## src/rtl/status_flags_if.sv

```systemverilog
// Handshake bundle between the ALU/branch unit and the status_flags stage.
// Master drives ALU status and branch requests; slave returns flags and decision.
interface status_flags_if;
    logic [3:0] status_in;
    logic       set_flags;
    logic       stall;
    logic       eval;
    logic [1:0] br_mode;
    logic [3:0] cond;
    logic [3:0] flags;
    logic       taken;
    logic       taken_valid;

    modport master (
        output status_in,
        output set_flags,
        output stall,
        output eval,
        output br_mode,
        output cond,
        input  flags,
        input  taken,
        input  taken_valid
    );

    modport slave (
        input  status_in,
        input  set_flags,
        input  stall,
        input  eval,
        input  br_mode,
        input  cond,
        output flags,
        output taken,
        output taken_valid
    );
endinterface

```

## src/rtl/status_flags.sv

```systemverilog
// NZCV flag register and LEGv8 branch-condition evaluator.
// Decisions are registered; same-cycle set_flags is forwarded into B.cond.
module status_flags (
    input logic          clock,
    input logic          reset,
    status_flags_if.slave bus
);

    logic [3:0] flags_q;
    logic       taken_q;
    logic       valid_q;
    logic [3:0] eff;
    logic       z;
    logic       n;
    logic       c;
    logic       v;
    logic       cond_hit;
    logic       decision;

    // Forward live status so a flag-setting op can branch on its own result
    assign eff = bus.set_flags ? bus.status_in : flags_q;
    assign z   = eff[3];
    assign n   = eff[2];
    assign c   = eff[1];
    assign v   = eff[0];

    always_comb begin
        cond_hit = 1'b1;
        case (bus.cond)
            4'd0:    cond_hit = z;
            4'd1:    cond_hit = !z;
            4'd2:    cond_hit = c;
            4'd3:    cond_hit = !c;
            4'd4:    cond_hit = n;
            4'd5:    cond_hit = !n;
            4'd6:    cond_hit = v;
            4'd7:    cond_hit = !v;
            4'd8:    cond_hit = c & !z;
            4'd9:    cond_hit = !(c & !z);
            4'd10:   cond_hit = (n == v);
            4'd11:   cond_hit = (n != v);
            4'd12:   cond_hit = !z & (n == v);
            4'd13:   cond_hit = !(!z & (n == v));
            default: cond_hit = 1'b1;
        endcase
    end

    always_comb begin
        decision = 1'b0;
        unique case (bus.br_mode)
            2'b00: decision = cond_hit;
            2'b01: decision = bus.status_in[3];
            2'b10: decision = !bus.status_in[3];
            2'b11: decision = 1'b1;
        endcase
    end

    always_ff @(posedge clock) begin
        if (reset) begin
            flags_q <= 4'b0000;
            taken_q <= 1'b0;
            valid_q <= 1'b0;
        end else if (bus.stall) begin
            valid_q <= 1'b0;
        end else begin
            if (bus.set_flags)
                flags_q <= bus.status_in;
            if (bus.eval)
                taken_q <= decision;
            valid_q <= bus.eval;
        end
    end

    assign bus.flags       = flags_q;
    assign bus.taken       = taken_q;
    assign bus.taken_valid = valid_q;

endmodule

```

## src/flat_wrapper.sv

```systemverilog
// flat-port wrapper written by rule: the top's interface ports become plain ports
module status_flags_flat 
  (clock, reset, bus_status_in, bus_set_flags, bus_stall, bus_eval, bus_br_mode, bus_cond, bus_flags, bus_taken, bus_taken_valid);
  status_flags_if bus_i ();
  input logic clock;
  input logic reset;
  input wire logic [$bits(bus_i.status_in)-1:0] bus_status_in;
  input wire logic [$bits(bus_i.set_flags)-1:0] bus_set_flags;
  input wire logic [$bits(bus_i.stall)-1:0] bus_stall;
  input wire logic [$bits(bus_i.eval)-1:0] bus_eval;
  input wire logic [$bits(bus_i.br_mode)-1:0] bus_br_mode;
  input wire logic [$bits(bus_i.cond)-1:0] bus_cond;
  output wire logic [$bits(bus_i.flags)-1:0] bus_flags;
  output wire logic [$bits(bus_i.taken)-1:0] bus_taken;
  output wire logic [$bits(bus_i.taken_valid)-1:0] bus_taken_valid;
  assign bus_i.status_in = bus_status_in;
  assign bus_i.set_flags = bus_set_flags;
  assign bus_i.stall = bus_stall;
  assign bus_i.eval = bus_eval;
  assign bus_i.br_mode = bus_br_mode;
  assign bus_i.cond = bus_cond;
  assign bus_flags = bus_i.flags;
  assign bus_taken = bus_i.taken;
  assign bus_taken_valid = bus_i.taken_valid;
  status_flags u_core (.clock(clock), .reset(reset), .bus(bus_i));
endmodule
```

## config.mk

```make
export PLATFORM = ihp-sg13g2
export DESIGN_NAME = status_flags_flat
export DESIGN_NICKNAME = d
export VERILOG_FILES = /design/src/rtl/status_flags_if.sv /design/src/rtl/status_flags.sv /design/src/flat_wrapper.sv
export SDC_FILE = /design/constraint.sdc
export NUM_CORES = 1
export LEC_CHECK = 0
export BUFFER_PORTS_ARGS = -buffer_cell sg13g2_buf_2
export CAP_MARGIN = 20
export CORE_AREA = 20 20 83 86
export CTS_CLUSTER_DIAMETER = 120
export CTS_CLUSTER_SIZE = 7
export DETAILED_ROUTE_END_ITERATION = 10
export DIE_AREA = 0 0 103 106
export PLACE_DENSITY_LB_ADDON = 0.05
export SYNTH_ARGS = -nofsm -noshare
export SYNTH_HDL_FRONTEND = slang
export SYNTH_SLANG_ARGS = --single-unit
```

## constraint.sdc

```tcl
create_clock -name clock -period 3 [get_ports clock]
set_clock_uncertainty 0.2 [all_clocks]
set_input_delay 0.6 -clock clock [delete_from_list [all_inputs] [get_ports clock]]
set_output_delay 0.6 -clock clock [all_outputs]
set_load 0.05 [all_outputs]
```

* Word-level counts from Yosys, hierarchy flattened *
Cells that the tools add are included.

cells by class
  add/sub/neg operators = 0
  multipliers = 0
  divide/modulo/power cells = 0
  order comparisons = 0
  eq/ne operators = 18
  shifts and indexed selects = 0
  muxes and demuxes = 3
  bitwise gates (word level) = 3
  reductions and logical operators = 11

operators with widths
  operator              number
  $eq A4 B4 Y1 const B  6
  $eq A4 B3 Y1 const B  4
  $pmux W1 S14          1
  $eq A4 B2 Y1 const B  2
  $logic_not A1 Y1      7
  $eq A2 B2 Y1 const B  2
  $eq A4 B1 Y1 const B  1
  $logic_not A4 Y1      1
  $mux W4               1
  $pmux W1 S4           1
  $and A1 B1 Y1         2
  $eq A2 B1 Y1 const B  1
  $logic_not A2 Y1      1
  $reduce_and A2 Y1     1
  $reduce_or A2 Y1      1
  $eq A1 B1 Y1          1
  $ne A1 B1 Y1          1
  $not A1 Y1            1

word-level totals
  register bits = 6
  latch bits = 0
  RAM bits = 0
  ROM bits = 0
  input bits = 15
  logic and storage cells = 38
  memories kept = 0

* Logic depth before layout (Yosys ltp) *
Gate-level depths: netlist (run 1).

  word-level depth = 6
  gate-level depth with buffers = 6
  mapped depth without buffers = 5

* Worst setup path after synthesis (run 1) *
No wires, ideal clock.

  kind = input-to-reg
  from = in bus_set_flags
  to = reg u_core.taken_q, in the netlist u_core.bus.taken
  setup time = 116 ps
  arrival time = 1281 ps
  required time = 2684 ps
  path slack = 1404 ps
  stages on the path = 6
  path buffers = 1
  path through = buf_16 -> mux2_2 -> mux4_1 -> xnor2_1 -> o21ai_1 -> or2_1

on the way
  cells in the longest elaborated chain, start to end = 6
  elaborated cells between the ends (all ways) = 13
  those cells by class = eq/ne: 2; mux: 3; bitwise: 2; reduce/logical: 6

ends and longest elaborated chain
  item                                              line                                    source
  from (decl)                                       flat_wrapper.sv:8                       input wire logic [$bits(bus_i.set_flags)-1:0] bus_set_flags;
  $mux W4 *                                         -
  $eq A1 B1 Y1 or $logic_not A1 Y1 (tied branches)  -
  $and A1 B1 Y1 (on tied branches)                  -
  $logic_not A1 Y1 (on tied branches)               status_flags.sv:43, status_flags.sv:39
  $pmux W1 S14 *                                    status_flags.sv:29                      case (bus.cond)
  $pmux W1 S4 *                                     status_flags.sv:50                      unique case (bus.br_mode)
  to (signal assigned)                              status_flags.sv:69                      taken_q <= decision;
  to (decl)                                         status_flags.sv:10                      logic taken_q;

Mark *: on every way between the ends. The rest lies on a longest branch, timed or not.
A chain may end at the register's enable or synchronous reset.

* Final worst setup path (run 1) *
Ends and elaborated chain as after synthesis.

==> results of run 1 <==
## registers in the layout (all words and copies together) (netlist names)
name                    count
u_core.bus.flags            4
u_core.bus.taken            1
u_core.bus.taken_valid      1
## through the flow
step	instances	hold slack, ns
5_1_grt	77	0.177
4_1_cts	77	0.140
3_3_place_gp	74	0.118
3_5_place_dp	74	0.129
6_report	77	0.130
2_1_floorplan	55	0.232
## power groups by stage
stage | clock network (W) | registers (W) | logic [W]
after global routing | 0.0000455 | 0.000116 | 0.0000500
after global placement | 0 | 0.000117 | 0.0000465
after floorplan | 0 | 0.000123 | 0.0000262
after detailed placement | 0 | 0.000117 | 0.0000466
final | 0.0000395 | 0.000115 | 0.0000460
after CTS | 0.0000416 | 0.000115 | 0.0000467
## cell usage after synthesis
cell type	instances
sg13g2_dfrbpq_1	6
sg13g2_mux2_2	5
sg13g2_nor2_1	5
sg13g2_a21oi_1	4
sg13g2_nand2b_1	4
sg13g2_xnor2_1	4
sg13g2_inv_1	3
sg13g2_nand2_1	3
sg13g2_mux2_1	2
sg13g2_mux4_1	2
sg13g2_nor2b_1	2
sg13g2_o21ai_1	2
sg13g2_a221oi_1	1
sg13g2_buf_16	1
sg13g2_nand3_1	1
sg13g2_nand3b_1	1
sg13g2_nand4_1	1
sg13g2_nor3_1	1
sg13g2_or2_1	1
sg13g2_tiehi	1
## final cells by class
cell class,instances,area [um^2]
Sequential cell,6,294
Inverter,3,16.3
Fill cell,280,2710
Clock buffer,3,27.2
Multi-Input combinational cell,39,503
Tie cell,6,43.5
Timing Repair Buffer,20,181
## kinds of logic after synthesis
logic type,after synthesis
DFF,6
other,1
xor gates and xnor gates,4
muxes,9
buffers and inverters,4
AOI/OAI and AO/OA,7
and+or+nand+nor,19
## routing by layer
layer   wire length (um)  global-route usage, %  up-vias
Metal2              1120                   6.85      159
Metal3               772                   4.05        0
Metal4                 0                      0        0
Metal5                 0                      0        -
Metal1                 -                      -      228
## worst max-delay path, cell delays in order
cell            delay [ns]
sg13g2_buf_2          0.11
sg13g2_mux2_2         0.22
sg13g2_mux4_1         0.19
sg13g2_xnor2_1        0.10
sg13g2_o21ai_1        0.10
sg13g2_or2_1          0.09
## worst min path at each step
stage | slack [ns] | endpoint | startpoint
6_report | 0.13 | u_core.bus.flags[3] | u_core.bus.flags[3]
5_1_grt | 0.18 | u_core.bus.flags[3] | u_core.bus.flags[3]
4_1_cts | 0.14 | u_core.bus.flags[3] | u_core.bus.flags[3]
3_5_place_dp | 0.13 | u_core.bus.flags[3] | u_core.bus.flags[3]
3_3_place_gp | 0.12 | u_core.bus.flags[3] | u_core.bus.flags[3]
2_1_floorplan | 0.23 | u_core.bus.flags[3] | u_core.bus.flags[3]
## layout by cell type (no fill, tap or decap), drive strengths merged, types with 3 or more instances in the layout
cell     n
nand2b   4
buf     23
inv      3
mux2     7
nand2    3
dfrbpq   6
xnor2    4
nor2     5
tiehi    6
a21oi    4
==> run_results.csv, run 1 <==
group,metric,value,unit
run_status,run_status,"completed",
clock_network,post-cts-setup-buffers,0,
finish,fraction_of_final_layout_cells_sized_beyond_drive_strength_1,36.4,%
sta,rsz0062_at_grt,"no",
sta,worst_slew_margin_rel,91.4,%
yosys,synth_cells,50,
power,power.ir.vdd_worst,0.737,mV
place,dp_worst_setup_slack,1.27,ns
die,io-pin-count,21,
setup_path,worst-r2r-cell-count,5,
yosys,synth_compound_area_share,7.97,%
route,drc,0,
sta,setup-tns-final,0,ns
yosys,portion_of_netlist_area_occupied_by_mux_cells,24.5,%
clock_network,htree_num_levels,1,
global_route,antenna_found_initial,0,
yosys,synth.distinct_cells,20,
global_route,vias_in_the_first_global_route,460,
setup_path,cp-startpoint,"bus_set_flags",
yosys,fraction_of_post_synthesis_cell_area_in_the_top_cell_type_by_area,34.0,%
route,routed_wl,1.89,mm
sta,post-route-period-util,52.4,%
sta,pins_over_their_fanout_limit,0,
power,design_power_total,0.000201,W
power,switching_power,0.0000446,W
clock_network,clk_pin_slew_worst_paths,0.04,ns
die,die_w,103,um
die,start_util,22.9,%
setup_path,worstSetupEndpoint,"u_core.bus.taken",
die,fp.dieArea,10900,um^2
setup_path,worst_r2r_endpoint,"u_core.bus.taken",
setup_path,r2r_setup_slack,1.76,ns
die,core,3770,um^2
yosys,netlist_area,865,um^2
route,vias_per_cell,5.03,
sta,fmax,0.636,GHz
power,cell_internal_pwr,0.000156,W
power,p_leak,169,nW
setup_path,worst-path-max-fanout,7,
sta,maxSlewViolCount,0,
global_route,wire_length_of_the_first_global_routing_pass,2.91,mm
finish,post_layout_utilization_of_the_core,28.2,%
yosys,synth.top_cells.by_area,"sg13g2_dfrbpq_1, sg13g2_mux2_2, sg13g2_mux4_1",
yosys,yosysTopAreaCell,"sg13g2_dfrbpq_1",
yosys,yosys.area_share.simple,18.9,%
sta,fin_crit,1.57,ns
clock_network,ctsLongestPathBuffers,2,
route,via_count,387,
setup_path,rr_startpoint,"u_core.bus.flags[2]",
place,final_gp_congestion,0.484,
setup_path,startpoint_type,"primary input",
clock_network,postCtsHoldBufs,0,
clock_network,clk_root_buffer_cell,"sg13g2_buf_2",
route,avgRoutedWirePerCell,24.5,um
min_path,timing.hold.worst_path_depth,2,
sta,setup-violations-final,0,
setup_path,crit_path_end_kind,"register",
setup_path,required,2.83,ns
yosys,combinational_family_with_the_most_area_after_synthesis,"multiplexers",
sta,final.setup.worst_slack,1.43,ns
global_route,grt.total_usage,2.62,%
clock_network,cts_inserted_buffers,3,
sta,worst_pin_slew,0.216,ns
min_path,holdCritPathClass,"register to register",
place,place_hpwl,1.64,mm
route,detailedRoute.firstPassIterationCount,2,
yosys,flop_and_latch_count_out_of_synthesis,6,
setup_path,critPathArrivalTime,1.40,ns
clock_network,cts.sink_count,6,
clock_network,postcts_resize_cnt,0,
clock_network,cts_tree,"built",
power,clock_power_share,19.7,%
power,switching_share,22.2,%
yosys,synthesis.area_per_instance,17.3,um^2
power,power_frac_seq,57.4,%
route,drt_iter0_markers,20,
finish,antennaDiodeCount,0,
die,placementRows,16,
global_route,grt_overflow,0,
finish,postLayoutCellArea,1070,um^2
yosys,synth-warning-count,1,
finish,flow.area_growth_from_synthesis,23.1,%
finish,final_nets,94,
place,placedInstanceArea,1040,um^2
route,drt.antenna.violating_nets,0,
clock_network,clk_latency,0.15,ns
power,combinationalPowerShare,22.9,%
yosys,synth_seq_area_share,34.0,%
run,drv_cap,0,
sta,final-hold-violation-count,0,
place,placement.io_buffers,20,
power,power.density,188,nW/um^2
global_route,grt_start_max_net_pins,8,
yosys,post_synth_xor_area_fraction,6.71,%
die,tap-cell-count,0,
setup_path,worstSetupPathType,"primary input to register",
die,floorplan_die_height,106,um
Power figures use the tool's default switching activity.
==> run 2, diff against run 1 <==
ABC_AREA = 1   (was unset)
clock period = 1.47 ns   (was 3 ns; I/O delays follow)
==> run_results.csv, run 2 <==
group,metric,value,unit
finish,most_common_library_cell_in_the_layout_ignoring_fill_and_taps,"sg13g2_nand2_1",
sta,fin_crit,1.23,ns
yosys,synth_cells,88,
setup_path,critPathArrivalTime,1.05,ns
power,switching_share,25.2,%
setup_path,required,1.29,ns
yosys,synth-warning-count,1,
power,combinationalPowerShare,25.2,%
sta,final-hold-violation-count,0,
global_route,grt_start_max_net_pins,9,
sta,setup-tns-final,0,ns
route,drt.antenna.violating_nets,0,
route,detailedRoute.firstPassIterationCount,4,
run_status,run_status,"completed",
finish,final_cell_mix,"sg13g2_nand2_1, sg13g2_buf_2, sg13g2_inv_1, sg13g2_nand2_2, sg13g2_nor2_1",
clock_network,postCtsHoldBufs,0,
finish,flow.area_growth_from_synthesis,26.2,%
finish,largest_register_ff_count,4,
route,drt_iter0_markers,12,
power,clock_power_share,17.4,%
die,tap-cell-count,0,
clock_network,clk_pin_slew_worst_paths,0.04,ns
sta,fmax,0.816,GHz
sta,post-route-period-util,83.4,%
clock_network,ctsLongestPathBuffers,2,
global_route,vias_in_the_first_global_route,587,
power,cell_internal_pwr,0.000310,W
sta,maxSlewViolCount,0,
global_route,grt_overflow,0,
sta,setup-violations-final,0,
yosys,synthesis.area_per_instance,10.9,um^2
yosys,fraction_of_post_synthesis_cell_area_in_the_top_cell_type_by_area,30.5,%
setup_path,crit_path_end_kind,"register",
clock_network,post-cts-setup-buffers,0,
route,wl_metal3,988,um
place,place_hpwl,1.88,mm
setup_path,worst-r2r-cell-count,11,
sta,pins_over_their_fanout_limit,0,
clock_network,cts.sink_count,6,
yosys,most_numerous_cell_in_the_yosys_netlist,"sg13g2_nand2_1",
route,drc,0,
die,die_w,103,um
route,routed_wl,2.12,mm
die,fp.dieArea,10900,um^2
power,switching_power,0.000105,W
clock_network,cts_tree,"built",
yosys,synth.distinct_cells,15,
sta,worst_hold_slack,0.0735,ns
clock_network,htree_num_levels,1,
place,placement.io_buffers,20,
setup_path,r2r_setup_slack,0.32,ns
die,io-pin-count,21,
sta,worst_pin_slew,0.147,ns
setup_path,startpoint_type,"primary input",
clock_network,cts_inserted_buffers,3,
power,p_leak,162,nW
sta,rsz0062_at_grt,"no",
global_route,antenna_found_initial,0,
global_route,wire_length_of_the_first_global_routing_pass,3.53,mm
yosys,synth.top_cells.by_area,"sg13g2_dfrbpq_1, sg13g2_nand2_1, sg13g2_nand2_2",
yosys,yosysTopAreaCell,"sg13g2_dfrbpq_1",
finish,fraction_of_final_layout_cells_sized_beyond_drive_strength_1,30.8,%
yosys,flop_and_latch_count_out_of_synthesis,6,
die,start_util,25.5,%
route,via_count,548,
min_path,holdCritPathClass,"primary input to register",
clock_network,postcts_resize_cnt,0,
yosys,ys_dominant_reg_cell,"sg13g2_dfrbpq_1",
clock_network,clk_root_buffer_cell,"sg13g2_buf_2",
route,metal4RoutedLength,2,um
clock_network,clk_latency,0.14,ns
route,topRoutingLayerUsed,"Metal4",
route,avgRoutedWirePerCell,18.1,um
route,detail_route.wirelength.metal2,1.13,mm
setup_path,worst-path-max-fanout,7,
die,core,3770,um^2
yosys,netlist_area,963,um^2
route,vias_per_cell,4.68,
power,power_frac_seq,57.3,%
setup_path,worstSetupPathType,"primary input to register",
power,power.ir.vdd_worst,1.55,mV
finish,antennaDiodeCount,0,
finish,final_nets,134,
yosys,yosys-top-cells-count,"sg13g2_nand2_1, sg13g2_inv_1, sg13g2_nand2_2, sg13g2_nor2_1, sg13g2_nand3_1",
min_path,timing.hold.worst_path_depth,2,
yosys,synth_seq_area_share,30.5,%
run,drv_cap,0,
place,final_gp_congestion,0.522,
die,placementRows,16,
die,floorplan_die_height,106,um
global_route,grt.total_usage,2.99,%
sta,worst_slew_margin_rel,94.1,%
power,power.density,341,nW/um^2
run 2: power groups by stage:
stage	sequential, W	combinational [W]	clock [W]
after floorplan	0.000256	0.0000519	0
after global placement	0.000240	0.000106	0
after detailed placement	0.000240	0.000105	0
after CTS	0.000238	0.000106	0.0000765
after global routing	0.000239	0.000118	0.0000838
final	0.000238	0.000105	0.0000724
run 2: kinds of logic after synthesis:
logic type / share of synthesized area [%]
simple gates: 47.1
buf+inv: 9.23
compound gates: 12.4
flops: 30.5
other cells: 0.753
run 2: layout make-up:
type	instances	area [um^2]
Clock buffer	3	27.2
Fill cell	276	2560
Inverter	14	88.9
Multi-Input combinational cell	67	573
Sequential cell	6	294
Tie cell	6	43.5
Timing Repair Buffer	21	189
run 2: through the flow:
stage          instances  util (%)  power [W]  setup WS (ns)  area [um^2]
2_1_floorplan         93         -   0.000308          0.261         1000
3_3_place_gp         114      31.5   0.000346         0.0917         1190
3_5_place_dp         114      31.5   0.000346         0.0982         1190
4_1_cts              117      32.2   0.000420          0.249         1220
5_1_grt              117      32.2   0.000440          0.124         1220
6_report             117      32.2   0.000415          0.244         1220
run 2: layer usage:
layer   track usage, %  up-vias
Metal5               0        -
Metal4               0        0
Metal3            4.87        2
Metal2            7.45      218
Metal1               -      328
run 2: path summary, 6_finish.rpt:
path / startpoint / endpoint
setup / recovery: bus_set_flags / u_core.bus.taken
hold / removal: reset / u_core.bus.taken_valid
setup reg to reg: u_core.bus.flags[2] / u_core.bus.taken
hold reg to reg: u_core.bus.taken / u_core.bus.taken
run 2: critical path: stages:
cell	delay, ns
sg13g2_buf_2	0.12
sg13g2_nand2_1	0.08
sg13g2_and2_1	0.11
sg13g2_nor2_2	0.07
sg13g2_nand2_1	0.05
sg13g2_nand2_1	0.04
sg13g2_nor2_1	0.03
sg13g2_nand2_1	0.04
sg13g2_nand2_1	0.05
sg13g2_nand2_1	0.04
sg13g2_nand2_2	0.05
sg13g2_a21oi_2	0.05
